<file path="src/rtl/cacheline_adaptor_pkg.sv">
// Shared types and constant helpers for the parametrised LLC <-> DRAM cacheline adaptor.
package cacheline_adaptor_pkg;

  typedef enum logic [1:0] {
    IDLE  = 2'd0,
    READ  = 2'd1,
    WRITE = 2'd2,
    DONE  = 2'd3
  } state_e;

  // Number of DRAM beats needed to move one cacheline.
  function automatic int unsigned beats(input int unsigned line_w, input int unsigned burst_w);
    return line_w / burst_w;
  endfunction

  // Byte-offset bits inside a line; these are cleared to form the DRAM address.
  function automatic int unsigned line_offset_bits(input int unsigned line_w);
    return $clog2(line_w / 8);
  endfunction

endpackage

</file>
<file path="src/rtl/cacheline_adaptor_param.sv">
// Cacheline adaptor: one LLC line request <-> a fixed-length burst of DRAM beats.
// Optional watchdog enabled by defining ADAPTOR_TIMEOUT_EN.
module cacheline_adaptor_param
  import cacheline_adaptor_pkg::*;
#(
  parameter int unsigned LINE_W         = 256,
  parameter int unsigned BURST_W        = 64,
  parameter int unsigned ADDR_W         = 32,
  parameter int unsigned TIMEOUT_CYCLES = 1024
) (
  input  logic              clk,
  input  logic              reset,
  input  logic [LINE_W-1:0] line_i,
  output logic [LINE_W-1:0] line_o,
  input  logic [ADDR_W-1:0] address_i,
  input  logic              read_i,
  input  logic              write_i,
  output logic              resp_o,
  output logic              err_o,
  input  logic [BURST_W-1:0] burst_i,
  output logic [BURST_W-1:0] burst_o,
  output logic [ADDR_W-1:0] address_o,
  output logic              read_o,
  output logic              write_o,
  input  logic              resp_i
);

  localparam int unsigned BEATS = beats(LINE_W, BURST_W);
  localparam int unsigned CNT_W = (BEATS > 1) ? $clog2(BEATS) : 1;
  localparam int unsigned OFF_W = line_offset_bits(LINE_W);

  // Reject illegal geometries at elaboration time.
  if ((LINE_W % BURST_W) != 0 || BEATS < 2 || (BEATS & (BEATS - 1)) != 0 ||
      TIMEOUT_CYCLES == 0 || OFF_W >= ADDR_W) begin : g_bad_params
    $error("cacheline_adaptor_param: illegal parameter combination");
  end

  state_e              state, state_d;
  logic [CNT_W-1:0]    cnt, cnt_d;
  logic [LINE_W-1:0]   wbuf, wbuf_d;
  logic [LINE_W-1:0]   line_d;
  logic [ADDR_W-1:0]   address_d;
  logic [ADDR_W-1:0]   aligned_addr_c;
  logic                read_d, write_d, resp_d;
  logic                last_beat_c;
  logic                timeout_c;

  assign aligned_addr_c = {address_i[ADDR_W-1:OFF_W], {OFF_W{1'b0}}};
  assign last_beat_c    = (cnt == CNT_W'(BEATS - 1));

  // Write beat mux: combinational from the registered buffer and beat counter.
  assign burst_o = wbuf[int'(cnt) * BURST_W +: BURST_W];

`ifdef ADAPTOR_TIMEOUT_EN
  localparam int unsigned TO_W = $clog2(TIMEOUT_CYCLES + 1);

  logic [TO_W-1:0] stall_cnt, stall_cnt_d;

  // Consecutive stalled cycles in a burst; fires on the TIMEOUT_CYCLES-th one.
  always_comb begin
    stall_cnt_d = '0;
    timeout_c   = 1'b0;
    if ((state == READ || state == WRITE) && !resp_i) begin
      if (stall_cnt == TO_W'(TIMEOUT_CYCLES - 1)) begin
        timeout_c = 1'b1;
      end else begin
        stall_cnt_d = stall_cnt + 1'b1;
      end
    end
  end

  always_ff @(posedge clk) begin
    if (reset) begin
      stall_cnt <= '0;
      err_o     <= 1'b0;
    end else begin
      stall_cnt <= stall_cnt_d;
      err_o     <= timeout_c;
    end
  end
`else
  assign timeout_c = 1'b0;
  assign err_o     = 1'b0;
`endif

  // Next-state and next-output logic.
  always_comb begin
    state_d   = state;
    cnt_d     = cnt;
    read_d    = read_o;
    write_d   = write_o;
    address_d = address_o;
    line_d    = line_o;
    wbuf_d    = wbuf;
    case (state)
      IDLE: begin
        cnt_d = '0;
        if (read_i) begin
          address_d = aligned_addr_c;
          read_d    = 1'b1;
          state_d   = READ;
        end else if (write_i) begin
          address_d = aligned_addr_c;
          wbuf_d    = line_i;
          write_d   = 1'b1;
          state_d   = WRITE;
        end
      end
      READ: begin
        if (resp_i) begin
          line_d[int'(cnt) * BURST_W +: BURST_W] = burst_i;
          cnt_d = cnt + 1'b1;
          if (last_beat_c) begin
            cnt_d   = '0;
            read_d  = 1'b0;
            state_d = DONE;
          end
        end else if (timeout_c) begin
          cnt_d   = '0;
          read_d  = 1'b0;
          state_d = DONE;
        end
      end
      WRITE: begin
        if (resp_i) begin
          cnt_d = cnt + 1'b1;
          if (last_beat_c) begin
            cnt_d   = '0;
            write_d = 1'b0;
            state_d = DONE;
          end
        end else if (timeout_c) begin
          cnt_d   = '0;
          write_d = 1'b0;
          state_d = DONE;
        end
      end
      DONE: begin
        state_d = IDLE;
      end
      default: begin
        state_d = IDLE;
        cnt_d   = '0;
        read_d  = 1'b0;
        write_d = 1'b0;
      end
    endcase
    // resp_o is high for exactly the single cycle spent in DONE.
    resp_d = (state_d == DONE);
  end

  always_ff @(posedge clk) begin
    if (reset) begin
      state     <= IDLE;
      cnt       <= '0;
      read_o    <= 1'b0;
      write_o   <= 1'b0;
      resp_o    <= 1'b0;
      address_o <= '0;
      line_o    <= '0;
      wbuf      <= '0;
    end else begin
      state     <= state_d;
      cnt       <= cnt_d;
      read_o    <= read_d;
      write_o   <= write_d;
      resp_o    <= resp_d;
      address_o <= address_d;
      line_o    <= line_d;
      wbuf      <= wbuf_d;
    end
  end

endmodule

</file>
<file path="config.mk">
export PLATFORM = asap7
export DESIGN_NAME = cacheline_adaptor_param
export DESIGN_NICKNAME = d
export VERILOG_FILES = /design/src/rtl/cacheline_adaptor_pkg.sv /design/src/rtl/cacheline_adaptor_param.sv
export SDC_FILE = /design/constraint.sdc
export NUM_CORES = 1
export LEC_CHECK = 0
export BUFFER_PORTS_ARGS = -buffer_cell BUFx2_ASAP7_75t_R
export CAP_MARGIN = 20
export CORE_MARGIN = 1
export CORE_UTILIZATION = 55
export CORNER = BC
export CTS_CLUSTER_DIAMETER = 50
export DETAILED_ROUTE_END_ITERATION = 10
export GPL_ROUTABILITY_DRIVEN = 0
export PLACE_DENSITY = 0.91
export SETUP_SLACK_MARGIN = 20.0
export SLEW_MARGIN = 15
export SYNTH_ARGS = -nofsm -noshare
export SYNTH_HDL_FRONTEND = slang
export SYNTH_SLANG_ARGS = --single-unit
</file>
<file path="constraint.sdc">
# times in ps, capacitances in fF
create_clock -name clk -period 320 [get_ports clk]
set_input_delay 64 -clock clk [delete_from_list [all_inputs] [get_ports clk]]
set_output_delay 64 -clock clk [all_outputs]
set_load 0.5 [all_outputs]
</file>
; Yosys cells after proc, flatten, opt, wreduce, memory -nomap -nowiden
; Cells that the tools add are included.
[totals]
regBits = 551
latchBits = 0
mem_bits_rw = 0
romBits = 0
inputBits = 357
out_inout_bits = 356
wordCells = 57
memories = 0
[classes]
n_addsub = 2
mul = 0
div_mod_pow = 0
n_lt_le_gt_ge = 0
eq_ne = 13
shift = 3
muxes = 18
bitwise_logic = 1
reduce_logical = 12
[ops]
columns = op, n
row1 = $bwmux W256, 1
row2 = $shift A64 B34 Y256 const A, 1
row3 = $shiftx A256 B9 Y64, 1
row4 = $shiftx A64 B34 Y256, 1
row5 = $mux W32, 2
row6 = $neg A8 Y34, 1
row7 = $ne A2 B2 Y1 const B, 7
row8 = $mux W2, 6
row9 = $eq A2 B2 Y1 const B, 4
row10 = $reduce_bool A2 Y1, 4
row11 = $pmux W2 S3, 1
row12 = $reduce_and A2 Y1, 3
row13 = $mux W1, 5
row14 = $reduce_and A5 Y1, 1
row15 = $pmux W1 S2, 2
row16 = $pmux W2 S2, 1
row17 = $reduce_and A4 Y1, 1
row18 = $reduce_and A3 Y1, 1
row19 = $add A2 B1 Y2 const B, 1
row20 = $eq A2 B1 Y1 const B, 1
row21 = $logic_not A2 Y1, 1
row22 = $ne A2 B1 Y1 const B, 1
row23 = $reduce_or A2 Y1, 1
row24 = $not A1 Y1, 1

; Logic depth before layout (Yosys ltp)
; Gate-level depths: netlist of the first run.
[depth]
depth_word = 5
ltp_mapped = 7
depth_no_buf = 4

; Worst setup path before layout of the first run
; OpenSTA, ideal clock, no wires.
[synth_path]
kind = register to output
from = register cnt[0]
to = output burst_o[17]
arrival_ps = 150.3
required_ps = 256.0
setup_slack_ps = 105.7
stages_incl_launch_ff = 7
n_path_buf = 3
cell_sequence = DFFHQNx1 > BUFx3 > BUFx3 > BUFx2 > NAND2x1 > OA211x2 > AO21x1
[synth_via]
elab_chain_len = 1
[synth_rtl]
columns = item, line_no
row1 = start: declaration, cacheline_adaptor_param.sv:39  ; logic [CNT_W-1:0] cnt, cnt_d;
row2 = start signal: assignment, cacheline_adaptor_param.sv:164  ; cnt <= cnt_d;
row3 = $shiftx A256 B9 Y64, cacheline_adaptor_param.sv:52  ; assign burst_o = wbuf[int'(cnt) * BURST_W +: BURST_W];
row4 = end: declaration, cacheline_adaptor_param.sv:21  ; output logic [BURST_W-1:0] burst_o,
; Every way passes these cells.

; Worst setup path in the final report of the first run
[layout_path]
from = register cnt[1]
to = output burst_o[43]
; Same word-level chain as after synthesis.

==> results of run 1 <==
path summary, 6_finish.rpt:
path	startpoint	endpoint	slack, ps	cells after the start
max	cnt[1]$_SDFFE_PP0P_	burst_o[43]	10	5
min	line_i[181]	wbuf[181]$_SDFFE_PP0P_	4	2
max reg2reg	state[0]$_SDFF_PP0_	wbuf[99]$_SDFFE_PP0P_	60	5
min reg2reg	write_o$_SDFFE_PP0P_	write_o$_SDFFE_PP0P_	41	1
synth_stat cells (all sizes together):
| cell type | instances | share of area |
|---|---|---|
| AND2 | 1 | 0.00025 |
| AND3 | 1 | 0.00025 |
| AND5 | 5 | 0.0037 |
| AO21 | 68 | 0.017 |
| AO221 | 1 | 0.00042 |
| AO33 | 1 | 0.00042 |
| AOI21 | 1 | 0.00034 |
| AOI211 | 2 | 0.0010 |
| BUF | 236 | 0.057 |
| DFFHQN | 546 | 0.46 |
| INV | 360 | 0.046 |
| NAND2 | 414 | 0.10 |
| NOR2 | 2 | 0.00051 |
| OA21 | 1 | 0.00029 |
| OA211 | 349 | 0.12 |
| OAI21 | 320 | 0.11 |
| OR2 | 64 | 0.016 |
| OR3 | 257 | 0.065 |
| OR4 | 2 | 0.00059 |
| OR5 | 2 | 0.00067 |
| TIELO | 1 | 0.00013 |
| XNOR2 | 1 | 0.00046 |
area by class of cell:
cell class,instances,area [um2]
multi-input cells,1492,151.5
clock buffers,42,11.68
inverters,360,15.89
fillers,2777,210.5
well taps,184,5.365
flip-flops and latches,546,159.3
clock inverters,10,1.341
tie cells,6,0.2624
repair inverters,1,0.08748
repair buffers,818,65.23
stage by stage:
step                total power (W)  hold WS, ps
floorplan                  0.003441        39.17
global placement           0.003644        40.70
detailed placement         0.003652        40.94
CTS                        0.005588      0.09118
global route               0.005698       0.1015
finish                     0.005602        3.674
state kept, by name, summed over array words and instances, names as in the netlist:
register and count:
write_o 1, cnt 2, address_o 27, wbuf 256
state 2, resp_o 1, line_o 256, read_o 1
routing by layer:
| layer | share of wire | up-vias |
|---|---|---|
| M1 | - | 9940 |
| M6 | 0 | 0 |
| M5 | 0.076 | 2 |
| M4 | 0.17 | 537 |
| M7 | 0 | - |
| M3 | 0.45 | 2390 |
| M2 | 0.31 | 13998 |
repair_timing:
action,CTS,global route
setup endpoints to repair,64,64
pin swaps,6,5
setup buffers,2,0
hold endpoints to repair,27,8
resized for setup,41,6
cloned,10,1
hold buffers,27,8
power by group through the flow:
stage	registers, W	clock network [W]	logic [W]
floorplan	0.00291	0	0.000534
global placement	0.00292	0	0.000728
detailed placement	0.00292	0	0.000734
CTS	0.00283	0.00199	0.000764
global route	0.00283	0.00206	0.000806
finish	0.00283	0.00200	0.000775
cell families after synthesis:
logic type / synth area share
buffers and inverters: 0.1022
AND/OR/NAND/NOR: 0.1918
flip-flops: 0.4602
XOR/XNOR: 0.0004636
other: 0.0001264
AO/OA/AOI/OAI: 0.2452
critical path, cell delays in order (launching register included):
cell      delay, ps
DFFHQNx2         44
INVx1            11
BUFx10           21
OA211x2          45
AO21x1           18
BUFx2            14
==> metrics.txt, run 1 <==
WL/cell 2.750 um; leakage power 268.8 nW; Pwr per Cell Area 13640 mW/mm2; Final setup viols 0; clock share of power 0.356; crit start category flop; layout cell share with drive strength beyond 1 0.3976; finished layout cell area 410.6 um2; final critical-path required period 309.9 ps; Detailed Place HPWL slightly below 7000 um; Max Buffers Root-to-Sink 3; Site Rows 92; Congestion Overflow GR 0; Clock Tree Root BUFx8; CP Data Arrival Time 246 ps; placed cell areas 391.6 um2; Worst-Margin Slew 192.0 ps; fin worst setup slack 10.07 ps; Yosys reg bits approximately 550; largest net degree at the start of global routing 111; antenna cells 0; most frequent cells in the layout BUFx2, DFFHQNx1, NAND2x1; final hold vios 0; M4 Use GR 0.07230; gr busiest metal M2; die height 27.08 um; WL M4 1578 um; DRT Wirelength 9512 um; CP Capture Type output port; First DRT Iteration DRCs 788; skew final ~7.6 ps; Int Power 0.004187 W; status complete, no violations; Sequential Power Share 0.505; Via-to-Cell Ratio 7.767; Vias 26867; die area 733.3 um2; critical path class reg2out; WL M2 2910 um; Seq/Total Area, Yosys 0.4602; GR Layer Usage M2 0.3162; GRT Total Usage 0.1486; register clock-pin slew on the reported worst setup and hold paths between 20 and 25 ps; Gate power share 0.138; syn avg cell area 0.1313 um2; Cell Area, Synth around 350 um2; Worst-Skew Late Latency 76 ps; die width 27.08 um; Tcrit/Tclk final 0.9685; CTS tree built; count of warnings emitted by yosys 1; Layout Nets 3610; first-pass GRT wire length 13830 um; worst hold path class in2reg; placed cell count 3359; Sw Ratio 0.2525; routed wl M3 4298 um; IR Drop Worst-Case VDD 0.008480 V; max-cap violation count 0; Worst Path Max Fanout 49; Syn Inst Count 2635; Detail Route Antenna Nets 0; Sink Count 546; Max-Slew Margin vs Limit 0.4000; DR DRC count 0; pre-CTS setup slack 57.34 ps; final core occ 0.6611; Req. time, crit path around 260 ps; Finished Layout Cells roughly 3500; number of top-level pins 713; drt pass-1 iters 6; FMAX around 3200 MHz; Setup TNS 0 ps; Switch Pwr 0.001415 W; core area approximately 620 um2; Starting Density 0.5571; CTS H-tree depth 1; most common cell after layout, fill and taps aside BUFx2; P&R area growth vs syn 18.68%; M3 Use GR 0.2805; count of different cell masters after synthesis 28; RSZ-0062 raised after global routing true; TritonCTS buffer count 28; vias in the first global route 24324; port bufs 701; Slew Viols, Final 0
Note: power is estimated with default switching activity, not from simulation.
==> run 2, diff against run 1 <==
Settings changed: GPL_TIMING_DRIVEN set to 0.
==> run 2 against run 1 <==
Hold slack gained 1.6 ps. Clock skew rose by 0.68 ps. Sequential share of layout area decreased by 0.84 points. Global-route usage up 1.4 points. Clock power fell by 3%. Final cell count increased by 3.6%. Flip-flop and latch count stayed put. Clock-buffer cell count unchanged.
==> metrics.txt, run 2 (synthesis gave the netlist of run 1 again) <==
WL/cell 2.898 um; leakage power 279.0 nW; FMAX 3277 MHz; Detailed Place HPWL between 8000 and 9000 um; CTS H-tree depth 1; Congestion Overflow GR 0; CP Capture Type output port; Tcrit/Tclk final 0.9536; Worst-Skew Late Latency between 70 and 80 ps; First DRT Iteration DRCs 679; Layout Nets 3738; Final setup viols 0; CP Data Arrival Time approximately 240 ps; DRT Wirelength roughly 10000 um; Slew Viols, Final 0; most frequent cells in the layout BUFx2, DFFHQNx1, NAND2x1; Top Registers line_o x256, wbuf x256, address_o x27; port bufs 699; register clock-pin slew on the reported worst setup and hold paths approximately 16 ps; Starting Density 0.5571; fin worst setup slack ~15 ps; number of top-level pins approximately 710; critical path class reg2out; Max Buffers Root-to-Sink 3; Worst-Margin Slew 61.38 ps; layout cell share with drive strength beyond 1 0.4181; GRT Total Usage 0.1624; gr busiest metal M2; Worst Path Max Fanout 7; DR DRC count 0; Site Rows 92; M4 Use GR 0.07199; skew final a little over 8 ps; crit start category flop; Setup TNS 0 ps; status complete, no violations; Sink Count 546; fillers 2940; vias in the first global route 25072; worst hold path class in2reg; most common cell after layout, fill and taps aside BUFx2; pre-CTS setup slack 65.96 ps; Vias around 28000; final core occ 0.6756; die height between 20 and 30 um; WHS 5.301 ps; RSZ-0062 raised after global routing true; placed cell count approximately 3500; GR Layer Usage M2 0.3544; core area slightly above 600 um2; M3 Use GR 0.3130; antenna cells 0; Pwr per Cell Area between 10000 and 15000 mW/mm2; final hold vios 0; Finished Layout Cells ~3600; die area approximately 730 um2; final critical-path required period 305.2 ps; Clock Tree Root BUFx8; max-cap violation count 0; TritonCTS buffer count 27; drt pass-1 iters 4; largest net degree at the start of global routing 28; first-pass GRT wire length 14780 um; Via-to-Cell Ratio 7.770; CTS tree built; Req. time, crit path 256 ps; IR Drop Worst-Case VDD 0.006145 V; Max-Slew Margin vs Limit 0.8082; die width 27.08 um; Detail Route Antenna Nets 0; P&R area growth vs syn 21.28%
-- run 2: cell count changes in the layout (fill, tap and decap cells not counted), sizes merged --
cell     before  now
INV         369  367
CKINVDC       2    0
BUF         860  990
-- run 2: area by class of cell --
class	instances	area [um2]	area share
clock inverters	7	0.6561	0.001564
multi-input cells	1492	151.4	0.3609
repair buffers	712	52.72	0.1256
well taps	184	5.365	0.01279
clock buffers	42	11.31	0.02696
inverters	360	15.83	0.03774
tie cells	6	0.2624	0.0006255
plain buffers	236	22.80	0.05435
flip-flops and latches	546	159.2	0.3794
-- run 2: metrics by stage --
step / instance area (um2) / total power [W]
floorplan: 346.2 / 0.003441
detailed placement: 402.5 / 0.003701
finish: 419.6 / 0.005578
global route: 419.6 / 0.005672
global placement: 402.5 / 0.003694
CTS: 418.6 / 0.005561
-- run 2: worst paths after layout --
kind	start	endpoint	slack (ps)	cells past startpoint
max	cnt[0]$_SDFFE_PP0P_	burst_o[33]	15	7
min	line_i[218]	wbuf[218]$_SDFFE_PP0P_	5	2
max reg2reg	state[0]$_SDFF_PP0_	wbuf[234]$_SDFFE_PP0P_	115	7
min reg2reg	write_o$_SDFFE_PP0P_	write_o$_SDFFE_PP0P_	41	1
-- run 2: critical path, cell delays in order, from the launching register on --
cell and delay (ps):
DFFHQNx1 42, BUFx6f 20, BUFx12f 15, BUFx12f 17
NAND2x2 5, OA211x2 25, AO21x1 19, BUFx3 14
-- run 2: where the power goes --
part | internal, W | switching [W]
Combinational | 0.000413 | 0.000407
Clock | 0.00101 | 0.000919
Sequential | 0.00274 | 0.0000929
Total | 0.00416 | 0.00142
-- run 2: metal layers --
metal / vias up / routed length, um
M1: 10194 / -
M2: 14440 / 3164
M3: 2651 / 4701
M4: 550 / 1835
M5: 14 / 667
M6: 6 / 3
M7: - / 15
-- run 2: timing repair --
action | 4_1_cts | 5_1_grt
gates cloned | 7 | 3
hold buffers | 0 | 0
setup endpoints to repair | 64 | 64
hold endpoints to repair | 0 | 0
resized for setup | 105 | 19
setup buffers | 3 | 0
==> run 3, diff against run 2 <==
Settings changed: CORE_UTILIZATION 55 to 54, PLACE_DENSITY 0.91 to 0.9.
Clock period 320 ps to 350 ps, I/O delays scaled along.
==> run 3 against run 2 <==
Clock-buffer cell count fell by 4. Critical path depth did not move. Via count rose by 0.33%. Final cell count rose by 0.95%. Largest power group unchanged. Final area fell by 0.81%. Combinational power fell by 11%. Routed wire length fell by 0.56%. Clock power fell by 12%. Total power fell by 10%. Flip-flop and latch count did not move. Sequential share of layout area rose by 0.31 points. Critical path type unchanged.
==> metrics.txt, run 3 (synthesis gave the netlist of run 1 again) <==
Via-to-Cell Ratio 7.722; skew final 7.104 ps; CP Capture Type output port; TritonCTS buffer count 27; final hold vios 0; reg-to-reg setup timing slack 146 ps; Worst Path Max Fanout 10; Req. time, crit path approximately 280 ps; Starting Density 0.5452; Pwr per Cell Area 12020 mW/mm2; Layout Nets 3725; Sink Count 546; Critical Path Slowest Stage Cell DFFHQNx1; Tcrit/Tclk final 0.9223; RSZ-0062 raised after global routing true; largest stage delay on the critical path ~38 ps; placed cell areas 403.9 um2; CTS H-tree depth 1; Slew Viols, Final 0; final critical-path required period around 320 ps; P&R area growth vs syn 20.30%; r2r endpoint wbuf[235]$_SDFFE_PP0P_; routed wl M3 between 4000 and 5000 um; drt pass-1 iters 6; Detailed Place HPWL 8252 um; leakage power ~270 nW; CTS tree built; First DRT Iteration DRCs 778; Worst Path Buf+Inv 4; layout cell share with drive strength beyond 1 0.4152; hold_sp line_i[238]; Crit Reg-Reg Startpoint state[0]$_SDFF_PP0_; crit start category flop; vias in the first global route 25129; FMAX ~3100 MHz; CP Data Arrival Time around 250 ps; most frequent cells in the layout BUFx2, DFFHQNx1, NAND2x1; register clock-pin slew on the reported worst setup and hold paths 20 ps; WL M2 3115 um; Site Rows 93; R2R depth 7; most common cell after layout, fill and taps aside BUFx2; worst hold stages 2; number of top-level pins between 700 and 800; WL M4 1864 um; worst hold path class in2reg; crit-path cells BUFx3 > BUFx6f > BUFx6f > NAND2x1 > OA211x2 > AO21x1 > BUFx2; die height 27.31 um; DRT Wirelength 10330 um; Max Buffers Root-to-Sink 3; Setup TNS 0 ps; IR Drop Worst-Case VDD 0.005378 V; Hold-fix buffers, CTS 0; GRT Total Usage 0.1596; status complete, no violations; Congestion Overflow GR 0; max-cap violation count 0; first-pass GRT wire length 14660 um; Top Metal Used M6; area of the multi-input gates 151.4 um2; Worst-Skew Late Latency 76 ps; core area approximately 630 um2; antenna cells 0; Final setup viols 0; DR DRC count 0; Max-Slew Margin vs Limit 0.8054; Detail Route Antenna Nets 0; Clock Tree Root BUFx8; WHS Endpoint wbuf[238]$_SDFFE_PP0P_; Worst-Margin Slew 62.28 ps; finished layout cell area between 400 and 500 um2; WHS a little under 9 ps; WL/cell ~2.9 um; Vias 27947; Top Registers line_o x256, wbuf x256, address_o x27; die width 27.31 um; fillers 3103; Sequential Area 159.2 um2; cell mode on critical path BUFx6f; critical path class reg2out; die area 745.9 um2; crit-path leading delay family buffers and inverters; port bufs ~700; largest net degree at the start of global routing 28
[run 3: changes by cell type in the layout (fill, tap and decap cells not counted), moves of 2 or more]
cell,delta
BUFx12f,-11
BUFx2,+16
BUFx24,-2
BUFx3,-3
BUFx4f,-6
BUFx6f,-11
INVx5,-2
INVx6,+2
[run 3: how the worst max path moves through the flow]
stage                                   start           to  slack [ps]  depth (start not counted)
after global routing      cnt[1]$_SDFFE_PP0P_  burst_o[24]          18                          7
after global placement    cnt[1]$_SDFFE_PP0P_  burst_o[24]          90                          7
after CTS                 cnt[0]$_SDFFE_PP0P_  burst_o[24]          16                          6
after floorplan           cnt[0]$_SDFFE_PP0P_  burst_o[17]         130                          6
final                     cnt[0]$_SDFFE_PP0P_  burst_o[33]          27                          7
after detailed placement  cnt[1]$_SDFFE_PP0P_  burst_o[24]          91                          7
[run 3: layer usage]
| metal | vias up | global-route usage |
|---|---|---|
| M1 | 10166 | - |
| M2 | 14553 | 0.3452 |
| M3 | 2686 | 0.3108 |
| M4 | 536 | 0.07392 |
| M5 | 6 | 0.05503 |
| M6 | 0 | 0 |
| M7 | - | 0 |
[run 3: timing repair]
action                     CTS  global route
setup endpoints to repair   60            60
gates resized for setup     15            28
setup buffers                0             0
[run 3: final cells by class]
class                      instances  area share
sequential                       546      0.3825
multi-input combinational       1492      0.3637
timing repair buffer             699      0.1224
buffer                           236     0.04929
inverter                         360     0.03797
clock buffer                      38     0.02452
tap                              233     0.01632
clock inverter                     9    0.002592
tie                                6   0.0006306
[run 3: power breakdown]
part | internal (W) | total (W) | switching [W] | leakage, nW
combinational | 0.000362 | 0.000731 | 0.000369 | 170
clock | 0.000840 | 0.00169 | 0.000846 | 10.8
sequential | 0.00250 | 0.00259 | 0.0000841 | 89.3
[run 3: per-stage QoR]
stage                     utilization  setup WS (ps)  total power [W]  cells
final                          0.6559          27.19         0.005002   3619
after global routing           0.6559          18.15         0.005082   3619
after CTS                      0.6547          16.43         0.004988   3619
after detailed placement       0.6365          90.81         0.003385   3572
after global placement         0.6365          90.03         0.003378   3572
after floorplan                     -          129.7         0.003146   2640
